### src/rtl/fetch_pkg.sv
// Shared types and constants for the instruction fetch stage.
package fetch_pkg;

  localparam int DEF_ADDR_W  = 6;
  localparam int DEF_INSTR_W = 32;
  localparam int PC_STEP     = 4;
  localparam int RESET_PC    = 0;

  typedef struct packed {
    logic [DEF_ADDR_W-1:0]  pc;
    logic [DEF_INSTR_W-1:0] instr;
  } fetch_entry_t;

  // Occupancy view of the prefetch queue, derived from its count.
  typedef enum logic [1:0] {
    FS_EMPTY   = 2'd0,
    FS_PARTIAL = 2'd1,
    FS_FULL    = 2'd2
  } fetch_state_t;

endpackage

### src/rtl/fetch_queue.sv
// Circular prefetch buffer with push/pop/flush; flush wins over push and pop.
module fetch_queue #(
  parameter int DEPTH = 2,
  parameter int WIDTH = 38,
  parameter int CNT_W = $clog2(DEPTH + 1)
) (
  input  logic             clk,
  input  logic             rst_n,
  input  logic             push_i,
  input  logic             pop_i,
  input  logic             flush_i,
  input  logic [WIDTH-1:0] wdata_i,
  output logic [WIDTH-1:0] rdata_o,
  output logic [CNT_W-1:0] count_o
);

  localparam int PTR_W = $clog2(DEPTH);

  logic [WIDTH-1:0] mem_q [DEPTH];
  logic [PTR_W-1:0] rd_ptr_q, rd_ptr_d;
  logic [PTR_W-1:0] wr_ptr_q, wr_ptr_d;
  logic [CNT_W-1:0] count_q, count_d;

  always_comb begin
    rd_ptr_d = rd_ptr_q;
    wr_ptr_d = wr_ptr_q;
    count_d  = count_q;
    if (flush_i) begin
      rd_ptr_d = '0;
      wr_ptr_d = '0;
      count_d  = '0;
    end else begin
      if (push_i) wr_ptr_d = wr_ptr_q + PTR_W'(1);
      if (pop_i)  rd_ptr_d = rd_ptr_q + PTR_W'(1);
      count_d = count_q + CNT_W'(push_i) - CNT_W'(pop_i);
    end
  end

  always_ff @(posedge clk or negedge rst_n) begin
    if (!rst_n) begin
      rd_ptr_q <= '0;
      wr_ptr_q <= '0;
      count_q  <= '0;
    end else begin
      rd_ptr_q <= rd_ptr_d;
      wr_ptr_q <= wr_ptr_d;
      count_q  <= count_d;
    end
  end

  // A push into a full queue overwrites the slot being popped in the same cycle.
  always_ff @(posedge clk or negedge rst_n) begin
    if (!rst_n) begin
      for (int i = 0; i < DEPTH; i++) mem_q[i] <= '0;
    end else if (push_i && !flush_i) begin
      mem_q[wr_ptr_q] <= wdata_i;
    end
  end

  assign rdata_o = mem_q[rd_ptr_q];
  assign count_o = count_q;

endmodule

### src/rtl/instr_fetch_unit.sv
// IF stage: owns the PC, fetches one word per cycle into a prefetch queue,
// and flushes on redirect. Decode handshake: a word moves when if_valid && if_ready.
module instr_fetch_unit
  import fetch_pkg::*;
#(
  parameter int ADDR_W  = DEF_ADDR_W,
  parameter int INSTR_W = DEF_INSTR_W,
  parameter int DEPTH   = 2
) (
  input  logic               clk,
  input  logic               rst_n,
  output logic [ADDR_W-1:0]  i_mem_addr,
  input  logic [INSTR_W-1:0] i_mem_data,
  input  logic               redirect_valid,
  input  logic [ADDR_W-1:0]  redirect_pc,
  output logic               if_valid,
  input  logic               if_ready,
  output logic [INSTR_W-1:0] if_instr,
  output logic [ADDR_W-1:0]  if_pc
);

  localparam int CNT_W   = $clog2(DEPTH + 1);
  localparam int ENTRY_W = ADDR_W + INSTR_W;

  logic [ADDR_W-1:0]  pc_q, pc_d;
  logic [CNT_W-1:0]   count;
  logic [ENTRY_W-1:0] head;
  fetch_state_t       state;
  logic               pop;
  logic               push;
  logic               unused_redirect_lsbs;

  always_comb begin
    state = FS_PARTIAL;
    if (count == '0)                 state = FS_EMPTY;
    else if (count == CNT_W'(DEPTH)) state = FS_FULL;
  end

  assign if_valid = (state != FS_EMPTY);
  assign pop      = if_valid & if_ready;
  assign push     = !redirect_valid & ((state != FS_FULL) | pop);

  always_comb begin
    pc_d = pc_q;
    if (redirect_valid) pc_d = {redirect_pc[ADDR_W-1:2], 2'b00};
    else if (push)      pc_d = pc_q + ADDR_W'(PC_STEP);
  end

  always_ff @(posedge clk or negedge rst_n) begin
    if (!rst_n) pc_q <= ADDR_W'(RESET_PC);
    else        pc_q <= pc_d;
  end

  assign i_mem_addr = pc_q;

  fetch_queue #(
    .DEPTH (DEPTH),
    .WIDTH (ENTRY_W),
    .CNT_W (CNT_W)
  ) u_queue (
    .clk     (clk),
    .rst_n   (rst_n),
    .push_i  (push),
    .pop_i   (pop & !redirect_valid),
    .flush_i (redirect_valid),
    .wdata_i ({pc_q, i_mem_data}),
    .rdata_o (head),
    .count_o (count)
  );

  assign {if_pc, if_instr} = head;
  assign unused_redirect_lsbs = ^redirect_pc[1:0];

endmodule

### config.mk
export PLATFORM = ihp-sg13g2
export DESIGN_NAME = instr_fetch_unit
export DESIGN_NICKNAME = d
export VERILOG_FILES = /design/src/rtl/fetch_pkg.sv /design/src/rtl/fetch_queue.sv /design/src/rtl/instr_fetch_unit.sv
export SDC_FILE = /design/constraint.sdc
export NUM_CORES = 1
export LEC_CHECK = 0
export CORE_UTILIZATION = 45
export DETAILED_ROUTE_END_ITERATION = 6
export DONT_BUFFER_PORTS = 1
export HOLD_SLACK_MARGIN = 0.12
export PLACE_DENSITY_LB_ADDON = 0.25
export SLEW_MARGIN = 10
export SYNTH_ARGS = -nofsm -noshare
export SYNTH_HDL_FRONTEND = slang
export SYNTH_HIERARCHICAL = 1
export SYNTH_SLANG_ARGS = --single-unit
### constraint.sdc
create_clock -name clk -period 3.8 [get_ports clk]
set_clock_uncertainty 0.15 [all_clocks]
set_input_delay 0.19 -clock clk [delete_from_list [all_inputs] [get_ports clk]]
set_output_delay 0.19 -clock clk [all_outputs]
set_load 0.005 [all_outputs]
After elaboration in Yosys (flattened, before gate mapping):

Index checks and enable logic that the tools add are counted.

* flip-flop bits (word level): 86
* bits of input ports: 42
* output and inout bits: 45
* word-level logic and storage cells: 44

* add/subtract/negate cells: 5
* order comparisons: 3
* equal/unequal tests: 2
* muxes and demuxes: 15
* bitwise operators: 6
* reduce and logical (&&, ||, !) cells: 7

Operators by type and width (count)
* 38-bit 2-to-1 mux: 4
* 76-bit bitwise mux: 1
* 38-bit demux with 1-bit select: 1
* 6-bit 2-to-1 mux: 2
* 6-bit by 3-bit adder with 6-bit output, second input constant: 1
* 2-bit 2-to-1 mux: 3
* 2-bit nonzero test: 3
* 2-bit greater-or-equal comparator, second input constant: 2
* 1-bit 2-to-1 mux: 4
* 1-bit inverter with 2-bit output: 2
* 1-bit bitwise AND: 3
* 1-bit adder, second input constant: 2
* 2-bit by 1-bit adder with 2-bit output: 1
* 2-bit equality test, second input constant: 1
* 1-bit logical AND: 2
* 2-bit zero test: 1
* 2-bit by 1-bit < comparator with 1-bit output, second input constant: 1
* 2-bit inequality test, second input constant: 1
* 2-bit by 1-bit subtractor with 2-bit output: 1
* 1-bit zero test: 1
* 1-bit OR: 1

Logic depth before layout (Yosys ltp):

Gate-level depths: netlist (run 1).

* depth after elaboration: 10
* depth in mapped cells: 8
* depth with buffers taken out: 6

Hierarchy:

The synthesis (run 1) kept the hierarchy.

By module, submodules not included
* fetch_queue: instances 1, cells each 222, area an instance 6319.5 µm², seq. area each 3919.1 µm²
* instr_fetch_unit: instances 1, cells each 30, area an instance 457.2 µm², seq. area each 196.0 µm²

Worst setup path before layout (run 1):

No wires, ideal clock.

* path kind: register to register
* from: register u_queue.count_q[0], in the netlist u_queue/count_o[0]
* to: register u_queue/mem_q[72] (netlist name)
* library setup time: 0.122 ns
* arrival: 1.086 ns
* data required time: 3.528 ns
* path slack: 2.442 ns
* cell stages (with the launch flop): 9
* path buffers: 2
* clock period less this slack: 1.358 ns
* cell sequence: dfrbpq_1 > nand2b_2 > nor2_1 > nor2_1 > inv_1 > nor3_2 > buf_4 > buf_8 > mux2_1

* longest elaborated chain between the ends: 8
* elaborated cells between the ends (all ways): 10
* those cells by class: eq/ne: 2; mux: 2; bitwise: 3; reduce/logical: 3

RTL lines
* start: declaration: RTL line fetch_queue.sv:22 `logic [CNT_W-1:0] count_q, count_d;`
* start signal: assignment: RTL line fetch_queue.sv:47 `count_q <= count_d;`
* 2-bit equality test: RTL line instr_fetch_unit.sv:36 `else if (count == CNT_W'(DEPTH)) state = FS_FULL;`
* 2-bit 2-to-1 mux: RTL line instr_fetch_unit.sv:36
* 2-bit 2-to-1 mux *: RTL line instr_fetch_unit.sv:35 `if (count == '0) state = FS_EMPTY;`
* 2-bit nonzero test: RTL line instr_fetch_unit.sv:39 `assign if_valid = (state != FS_EMPTY);`
* 1-bit bitwise AND: RTL line instr_fetch_unit.sv:40 `assign pop = if_valid & if_ready;`
* 1-bit OR *: RTL line instr_fetch_unit.sv:41 `assign push = !redirect_valid & ((state != FS_FULL) | pop);`
* 1-bit bitwise AND *: RTL line instr_fetch_unit.sv:41
* via push: RTL line instr_fetch_unit.sv:30 `logic push;`
* 1-bit logical AND *: RTL line fetch_queue.sv:55 `end else if (push_i && !flush_i) begin`
* end signal: indexed assignment: RTL line fetch_queue.sv:56 `mem_q[wr_ptr_q] <= wdata_i;`
* end: declaration: RTL line fetch_queue.sv:19 `logic [WIDTH-1:0] mem_q [DEPTH];`

Mark *: on every way through the listed nets, which the timed path passes. The rest lies on a longest branch.
A chain may end at the register's enable or synchronous reset.

Worst setup path after layout (run 1):

* from: input port redirect_valid
* to: register u_queue/mem_q[71] (netlist name)

* longest elaborated chain between the ends: 3

RTL lines
* start: declaration: RTL line instr_fetch_unit.sv:14 `input logic redirect_valid,`
* 1-bit zero test: RTL line instr_fetch_unit.sv:41
* 1-bit bitwise AND: RTL line instr_fetch_unit.sv:41
* via push: RTL line instr_fetch_unit.sv:30
* 1-bit logical AND: RTL line fetch_queue.sv:55

The timed path passes the listed nets, and every way through them passes these cells.

==> run_results.csv, run 1 <==
group,metric,value,unit
global_route,track_usage,0.0611,
floorplan,ios,87,
clock_network,insertion_delay,0.33,ns
timing,finalSetupTns,0,ns
drt,drc,0,
timing,fin_crit,2.39,ns
place,pre_cts_slack,1.63,ns
global_route,grt_max_degree,85,
logic_synthesis,synth_top_area_frac,0.607,
drt,vias,2124,
logic_synthesis,ys_ff_latch,84,
drt,wl_metal2,6000,µm
place,dpl.hpwl,7410,µm
drt,wl_per_cell,33.1,µm
drt,wl,11400,µm
finish,layout.nets,377,
floorplan,dieArea,0.0249,mm²
clock_network,cts_sinks,84,
critical_path,critPathKind,"primary input to flop",
worst_hold_path,worstHoldPathType,"flop to flop",
floorplan,core-area,0.0148,mm²
floorplan,fp.dieH,158,µm
floorplan,num_rows,32,
timing,min_period_over_period,0.628,
timing,fmax,419,MHz
run,drv_cap,0,
global_route,antenna_found_initial,0,
finish,areaGrowthSynthToFinish,17.9,%
finish,antenna_cells,0,
power_and_ir_drop,vdd_drop_max,4.31,mV
floorplan,initial_utilization,0.458,
global_route,grt_pass1_vias,2353,
floorplan,dieWidth,158,µm
clock_network,cts.path.max_buffers,2,
drt,drt-initial-drc-count,66,
logic_synthesis,yosysWarnings,4,
power_and_ir_drop,power.density,330,mW/mm²
logic_synthesis,synth_common_cells,"mux2_1 (116), dfrbpq_1 (84), nor2_1 (7), o21ai_1 (6), buf_1 (5)",
timing,slew_violations,0,
status,violations,"fanout limit",
logic_synthesis,postSynthAreaPerCell,26.9,µm²
global_route,grt_pass1_wl,16400,µm
critical_path,cp.arrival,2.45,ns
logic_synthesis,ys.flop_type,"dfrbpq_1",
logic_synthesis,ys_types,21,
timing,worst_slew_pin_slew,0.310,ns
status,outcome,"finished, violations left",
timing,drv_fanout,1,
critical_path,rrSetupSlack,1.64,ns
clock_network,htree_levels,4,
logic_synthesis,yosys.area.top_type,"dfrbpq_1",
place,routabilityCongestion,0.515,
logic_synthesis,synth_area_leaders,"dfrbpq_1 (61%), mux2_1 (31%), buf_4 (0.86%)",
clock_network,tritoncts,"done",
logic_synthesis,syn_area,0.00678,mm²
drt,first_pass_iters,4,
logic_synthesis,synth.most_common_cell,"mux2_1",
drt,route.metal3.wl,5380,µm
drt,wl_metal4,40,µm
timing,hold_viol_final,0,
clock_network,clockRootBuffer,"buf_4",
logic_synthesis,seq_area_frac_synth,0.607,
global_route,grt_overflow,0,
critical_path,worstPathMaxFanout,8,
critical_path,cp-start-kind,"primary input",
drt,ant_nets,0,
timing,relSlewSlack,0.876,
power_and_ir_drop,p_leak,491,nW
place,port_buffers,0,
timing,worst_slack,1.41,ns
timing,setup_violations,0,
critical_path,worstSetupEndpointType,"flop",
critical_path,cp.required,3.86,ns
logic_synthesis,syn-instance-count,252,
clock_network,clk_pin_slew,0.04,ns
clock_network,postCtsSetupBuffers,0,
timing,rsz0062_at_grt,"false",
drt,routed_via_density,6.16,
finish,drive_gt1_frac,0.0580,
clock_network,cts_inserted_buffers,17,
floorplan,nWellTaps,0,
==> layout by cell type (no fill, tap or decap), types with 3 or more instances in the layout <==
cell type,Yosys,layout
buf_8,2,16
dlygate4sd3_1,0,40
inv_1,1,13
mux2_1,116,116
nor2_1,7,7
xnor2_1,4,4
xor2_1,4,4
tielo,1,6
dfrbpq_1,84,84
nor2b_1,3,3
o21ai_1,6,6
nand2_1,3,3
buf_1,5,34
==> area by class of cell <==
class / count / area (µm²)
multi-input combinational: 151 / 2470
fill: 752 / 6810
sequential: 84 / 4120
clock buffer: 17 / 392
clock inverter: 12 / 65.3
inverter: 1 / 5.44
timing repair buffer: 74 / 900
tie: 6 / 43.5
==> power breakdown <==
| group | total [W] | internal, W | switching, W |
|---|---|---|---|
| Clock | 0.000556 | 0.000327 | 0.000229 |
| Combinational | 0.000403 | 0.000264 | 0.000139 |
| Sequential | 0.00168 | 0.00158 | 0.000101 |
==> per-stage QoR <==
| stage | utilization | power [W] | cells | hold slack, ns | instance area (µm²) |
|---|---|---|---|---|---|
| 6_report | 0.540 | 0.00264 | 345 | 0.167 | 7990 |
| 5_1_grt | 0.540 | 0.00276 | 345 | 0.173 | 7990 |
| 4_1_cts | 0.532 | 0.00267 | 329 | 0.168 | 7880 |
| 3_5_place_dp | 0.457 | 0.00205 | 260 | 0.106 | 6770 |
| 3_3_place_gp | 0.457 | 0.00204 | 260 | 0.105 | 6770 |
| 2_1_floorplan | - | 0.00197 | 257 | 0.0959 | 6810 |
==> registers in the layout, indices dropped and copies added (netlist names) <==
register / cells
u_queue/wr_ptr_q: 1
i_mem_addr: 4
u_queue/rd_ptr_q: 1
u_queue/count_o: 2
u_queue/mem_q: 76
==> final timing paths <==
path / startpoint / endpoint / depth (start not counted)
worst max-delay path: redirect_valid / u_queue/mem_q[71]$_DFFE_PN0P_ / 10
worst min-delay path: u_queue/mem_q[26]$_DFFE_PN0P_ / u_queue/mem_q[26]$_DFFE_PN0P_ / 1
worst max register to register: u_queue/count_o[0]$_DFF_PN0_ / u_queue/mem_q[71]$_DFFE_PN0P_ / 9
worst min register to register: u_queue/mem_q[26]$_DFFE_PN0P_ / u_queue/mem_q[26]$_DFFE_PN0P_ / 1
max in group asynchronous: rst_n / u_queue/mem_q[50]$_DFFE_PN0P_ / 4
min in group asynchronous: rst_n / u_queue/wr_ptr_q$_DFFE_PN0P_ / 2
==> worst max-delay path: stages <==
cell and delay, ns:
dlygate4sd3_1 0.39, buf_1 0.17, buf_1 0.18, nor2_1 0.26, inv_1 0.09, nor3_2 0.23, buf_1 0.26, buf_1 0.25
buf_1 0.23, mux2_1 0.21
==> metal layers <==
layer   track usage  vias to the layer above  share of wire
Metal2        0.149                      985           0.53
Metal1            -                     1131              -
Metal3        0.100                        8           0.47
Metal4            0                        0         0.0035
Metal5            0                        -              0
==> what timing repair did <==
item / CTS / global route
gates resized for setup: 0 / 0
hold buffers: 40 / 0
setup endpoints to repair: 0 / 0
hold endpoints to repair: 158 / 0
==> logic make-up after synthesis <==
family	after synthesis	synth area share
buf+inv	16	0.0270
flops	84	0.607
xor+xnor	8	0.0171
mux	116	0.311
other cells	1	0.00107
simple gates	20	0.0273
compound gates	7	0.00963
No activity file was read; power rests on OpenSTA's default activity.
==> run 2: changes to the inputs <==
- clock period: 3.8 -> 2.25 ns (I/O delays scaled with it)
==> run 2 against run 1 <==
  * The flow still finishes with violations (fanout limit)
  * Wire length is 3.9% lower
  * Setup slack worse by 1.2 ns
  * Critical endpoint is now u_queue/mem_q[64]$_DFFE_PN0P_
  * Core utilization is 2.1 points higher
  * Register-to-register slack worse by 1.3 ns
  * Non-clock buffer count is 8 higher
  * Design area is 3.8% higher
  * Largest power group unchanged
  * Cell count is 2.3% higher
==> run_results.csv, run 2 (same netlist as run 1, synthesis figures left out) <==
group,metric,value,unit
critical_path,cp.required,2.32,ns
critical_path,cp.arrival,2.08,ns
global_route,grt.metal3_usage,0.101,
critical_path,worstSetupEndpointType,"flop",
finish,nFillCells,741,
floorplan,initial_utilization,0.458,
power_and_ir_drop,vdd_drop_max,7.06,mV
status,outcome,"finished, violations left",
floorplan,nWellTaps,0,
timing,slew_violations,0,
global_route,grtUsagemetal2,0.145,
global_route,track_usage,0.0605,
timing,fmax,498,MHz
place,placed_cells,263,
run,drv_cap,0,
global_route,grt_max_degree,85,
finish,multiInputGateArea,0.00247,mm²
drt,drt-initial-drc-count,72,
timing,min_period_over_period,0.892,
finish,layout_common_cells,"mux2_1 (116), dfrbpq_1 (84), dlygate4sd3_1 (57), buf_8 (18), buf_1 (18)",
finish,largest_register,"u_queue/mem_q",
power_and_ir_drop,p_sw_frac,0.178,
global_route,grt-busiest-layer,"Metal2",
place,port_buffers,0,
clock_network,cts_inserted_buffers,17,
finish,fin_util,0.560,
power_and_ir_drop,sequentialPowerShare,0.630,
drt,vias,2131,
clock_network,clk_pin_slew,0.03,ns
floorplan,core-area,0.0148,mm²
timing,worst_slew_pin_slew,0.255,ns
drt,wl_per_cell,31.1,µm
floorplan,num_rows,32,
timing,relSlewSlack,0.898,
timing,hold_viol_final,0,
clock_network,clockRootBuffer,"buf_4",
power_and_ir_drop,power.density,542,mW/mm²
finish,layout_commonest_cell,"mux2_1",
clock_network,cts_sinks,84,
finish,final_cells,353,
global_route,antenna_found_initial,0,
timing,whs,0.141,ns
critical_path,critPathKind,"primary input to flop",
power_and_ir_drop,combPwrFrac,0.160,
clock_network,insertion_delay,0.33,ns
power_and_ir_drop,p_leak,478,nW
global_route,grt_overflow,0,
floorplan,fp.dieH,158,µm
finish,antenna_cells,0,
finish,areaGrowthSynthToFinish,22.4,%
clock_network,tritoncts,"done",
timing,rsz0062_at_grt,"false",
finish,final_area,0.00830,mm²
global_route,grt_pass1_vias,2391,
finish,ff_latch_area,0.00412,mm²
worst_hold_path,worstHoldPathType,"primary input to flop",
critical_path,cp-start-kind,"primary input",
drt,wl,11000,µm
finish,layout.nets,385,
timing,fin_crit,2.01,ns
place,routabilityCongestion,0.514,
critical_path,worstPathMaxFanout,8,
place,place_area,0.00684,mm²
place,dpl.hpwl,7430,µm
global_route,grt_pass1_wl,16300,µm
global_route,use_metal4,0,
timing,setup_violations,0,
power_and_ir_drop,p_int,0.00370,W
power_and_ir_drop,p_switching,0.000800,W
drt,routed_via_density,6.04,
finish,drive_gt1_frac,0.0793,
timing,drv_fanout,2,
clock_network,htree_levels,4,
power_and_ir_drop,clock_power_share,0.210,
clock_network,cts.path.max_buffers,2,
drt,first_pass_iters,4,
floorplan,dieWidth,158,µm
timing,finalSetupTns,0,ns
drt,ant_nets,0,
finish,largest_reg_flops,76,
drt,drc,0,
floorplan,dieArea,0.0249,mm²
status,violations,"fanout limit",
floorplan,ios,87,
run 2: worst paths after layout:
| check | startpoint | endpoint | slack [ns] | depth (start not counted) |
|---|---|---|---|---|
| setup / recovery | redirect_valid | u_queue/mem_q[64]$_DFFE_PN0P_ | 0.24 | 10 |
| hold / removal | i_mem_data[6] | u_queue/mem_q[44]$_DFFE_PN0P_ | 0.14 | 2 |
| setup reg to reg | u_queue/count_o[0]$_DFF_PN0_ | u_queue/mem_q[64]$_DFFE_PN0P_ | 0.39 | 9 |
| hold reg to reg | u_queue/mem_q[4]$_DFFE_PN0P_ | u_queue/mem_q[4]$_DFFE_PN0P_ | 0.17 | 1 |
| max in group asynchronous | rst_n | u_queue/mem_q[8]$_DFFE_PN0P_ | 1.54 | 2 |
| min in group asynchronous | rst_n | u_queue/mem_q[73]$_DFFE_PN0P_ | 0.35 | 2 |
run 2: timing repair:
| action | 4_1_cts | 5_1_grt |
|---|---|---|
| endpoints found under the setup margin | 0 | 2 |
| hold buffers | 45 | 13 |
| hold endpoints to repair | 164 | 100 |
| setup buffers | 0 | 1 |
| resized for setup | 0 | 1 |
run 2: worst max-delay path, cell delays in order:
cell and delay [ns]:
dlygate4sd3_1 0.39, buf_1 0.17, buf_1 0.20, nor2_2 0.17
inv_1 0.07, nor3_2 0.11, buf_2 0.16, buf_4 0.16
mux2_1 0.17, dlygate4sd3_1 0.38
run 2: metrics by stage:
step	worst slack, ns	power [W]
finish	0.242	0.00450
global route	0.145	0.00469
CTS	0.0942	0.00451
detailed placement	0.492	0.00348
global placement	0.497	0.00346
floorplan	0.892	0.00333
run 2: power groups by stage:
stage          sequential, W  clock (W)  combinational, W
5_1_grt              0.00287    0.00102          0.000793
2_1_floorplan        0.00280          0          0.000528
3_5_place_dp         0.00285          0          0.000625
3_3_place_gp         0.00284          0          0.000614
6_report             0.00283   0.000945          0.000719
4_1_cts              0.00284   0.000969          0.000699
run 2: layout make-up:
type | instances | area share
timing repair buffer | 82 | 0.145
clock buffer | 17 | 0.0472
tie | 6 | 0.00525
inverter | 1 | 0.000656
multi-input combinational | 151 | 0.298
sequential | 84 | 0.496
clock inverter | 12 | 0.00787
run 2: metal layers:
layer	part of all wire	wire length, µm	vias up
Metal3	0.46	5050	0
Metal1	-	-	1139
Metal4	0	0	0
Metal2	0.54	5930	992
Metal5	0	0	-
==> run 3: changes to the inputs <==
- RECOVER_POWER: default -> 100
==> run 3 against run 2 <==
  * The flow still finishes with violations (fanout limit)
  * Register-to-register slack got worse by 0.03 ns
  * Clock-buffer cell count unchanged
  * Power hardly changed
  * Via count about the same
  * Fmax fell by 0.56%
  * Wire length down 0.18%
  * Clock power hardly changed
==> run_results.csv, run 3 (same netlist as run 1, synthesis figures left out) <==
group,metric,value,unit
status,outcome,"finished, violations left",
status,violations,"fanout limit",
power_and_ir_drop,p_leak,480,nW
timing,relSlewSlack,0.540,
timing,hold_viol_final,0,
place,placed_cells,263,
power_and_ir_drop,p_sw_frac,0.178,
critical_path,cp.required,2.32,ns
clock_network,cts_inserted_buffers,17,
place,routabilityCongestion,0.514,
drt,drt-initial-drc-count,75,
drt,wl_per_cell,31.0,µm
timing,setup_violations,0,
floorplan,ios,87,
timing,drv_fanout,2,
worst_hold_path,hold_start,"i_mem_data[6]",
timing,slew_violations,0,
power_and_ir_drop,combPwrFrac,0.158,
power_and_ir_drop,sequentialPowerShare,0.631,
drt,routed_via_density,6.04,
finish,areaGrowthSynthToFinish,21.4,%
critical_path,r2r_cells,9,
global_route,antenna_found_initial,0,
global_route,grt_max_degree,85,
clock_network,insertion_delay,0.33,ns
critical_path,crit_start,"redirect_valid",
floorplan,fp.dieH,158,µm
critical_path,worstSetupEndpointType,"flop",
place,dpl.hpwl,7430,µm
global_route,grt_pass1_vias,2391,
floorplan,initial_utilization,0.458,
drt,first_pass_iters,4,
power_and_ir_drop,vdd_drop_max,6.32,mV
drt,vias,2133,
critical_path,cp.arrival,2.09,ns
finish,antenna_cells,0,
finish,final_cells,353,
timing,min_period_over_period,0.897,
power_and_ir_drop,p_switching,0.000799,W
timing,finalSetupTns,0,ns
timing,fin_crit,2.02,ns
global_route,grt_pass1_wl,16300,µm
clock_network,htree_levels,4,
floorplan,nWellTaps,0,
drt,ant_nets,0,
critical_path,endpoint,"u_queue/mem_q[64]$_DFFE_PN0P_",
finish,largest_reg_flops,76,
global_route,grt_overflow,0,
power_and_ir_drop,power.density,546,mW/mm²
timing,worst_slew_pin_slew,1.15,ns
critical_path,cp-start-kind,"primary input",
timing,fmax,495,MHz
clock_network,clockRootBuffer,"buf_4",
critical_path,rrSetupSlack,0.36,ns
finish,layout.nets,385,
finish,layout_commonest_cell,"mux2_1",
finish,fin_util,0.556,
timing,rsz0062_at_grt,"false",
floorplan,dieArea,0.0249,mm²
critical_path,critPathKind,"primary input to flop",
drt,drc,0,
critical_path,r2r-start,"u_queue/count_o[0]$_DFF_PN0_",
clock_network,cts_sinks,84,
floorplan,dieWidth,158,µm
global_route,track_usage,0.0605,
drt,wl,11000,µm
critical_path,r2r-end,"u_queue/mem_q[64]$_DFFE_PN0P_",
power_and_ir_drop,p_int,0.00369,W
run,drv_cap,0,
finish,drive_gt1_frac,0.0680,
power_and_ir_drop,clock_power_share,0.210,
floorplan,num_rows,32,
critical_path,worstPathMaxFanout,8,
floorplan,core-area,0.0148,mm²
place,port_buffers,0,
clock_network,tritoncts,"done",
finish,largest_register,"u_queue/mem_q",
clock_network,cts.path.max_buffers,2,
finish,layout_common_cells,"mux2_1 (116), dfrbpq_1 (84), dlygate4sd3_1 (57), buf_1 (21), buf_8 (17)",
clock_network,clk_pin_slew,0.03,ns
worst_hold_path,worstHoldPathType,"primary input to flop",
-- run 3: metrics by stage --
step                setup WS, ns  hold slack [ns]  area (µm²)  total power (W)
finish                     0.231            0.142        8230          0.00449
global route               0.116            0.122        8230          0.00469
detailed placement         0.492           0.0271        6840          0.00348
CTS                       0.0942           -0.240        8030          0.00451
global placement           0.497           0.0270        6840          0.00346
floorplan                  0.892           0.0184        6810          0.00333
-- run 3: how the worst min path moves through the flow --
stage | to | slack [ns] | cells past startpoint
floorplan | u_queue/count_o[0]$_DFF_PN0_ | 0.02 | 1
global placement | u_queue/count_o[0]$_DFF_PN0_ | 0.03 | 1
detailed placement | u_queue/wr_ptr_q$_DFFE_PN0P_ | 0.03 | 1
CTS | u_queue/mem_q[73]$_DFFE_PN0P_ | -0.24 | 0
global route | u_queue/mem_q[46]$_DFFE_PN0P_ | 0.12 | 2
finish | u_queue/mem_q[44]$_DFFE_PN0P_ | 0.14 | 2
-- run 3: worst max-delay path, stage by stage --
cell	delay [ns]
dlygate4sd3_1	0.39
buf_1	0.16
buf_1	0.19
nor2_2	0.16
inv_1	0.06
nor3_1	0.13
buf_2	0.17
buf_4	0.16
mux2_1	0.17
dlygate4sd3_1	0.38
-- run 3: layout make-up --
cell class / instances / area [µm²]
clock buffer: 17 / 392
clock inverter: 12 / 65.3
fill: 746 / 6580
inverter: 1 / 5.44
multi-input combinational: 151 / 2470
sequential: 84 / 4120
tie: 6 / 43.5
timing repair buffer: 82 / 1140
-- run 3: power groups by stage --
stage	logic [W]	registers [W]	clock network (W)
after CTS	0.000699	0.00284	0.000969
after global routing	0.000787	0.00288	0.00102
after global placement	0.000614	0.00284	0
after detailed placement	0.000625	0.00285	0
after floorplan	0.000528	0.00280	0
final	0.000712	0.00284	0.000945
-- run 3: routing by layer --
metal | wire length, µm | share of wire | vias up | GRT usage
Metal5 | 0 | 0 | - | 0
Metal4 | 0 | 0 | 0 | 0
Metal3 | 5030 | 0.46 | 0 | 0.101
Metal2 | 5930 | 0.54 | 994 | 0.145
Metal1 | - | - | 1139 | -
-- run 3: repair_timing --
action	CTS	global route
hold endpoints to repair	164	100
setup buffers	0	1
hold buffers	45	13
gates resized for setup	0	1
setup endpoints to repair	0	2
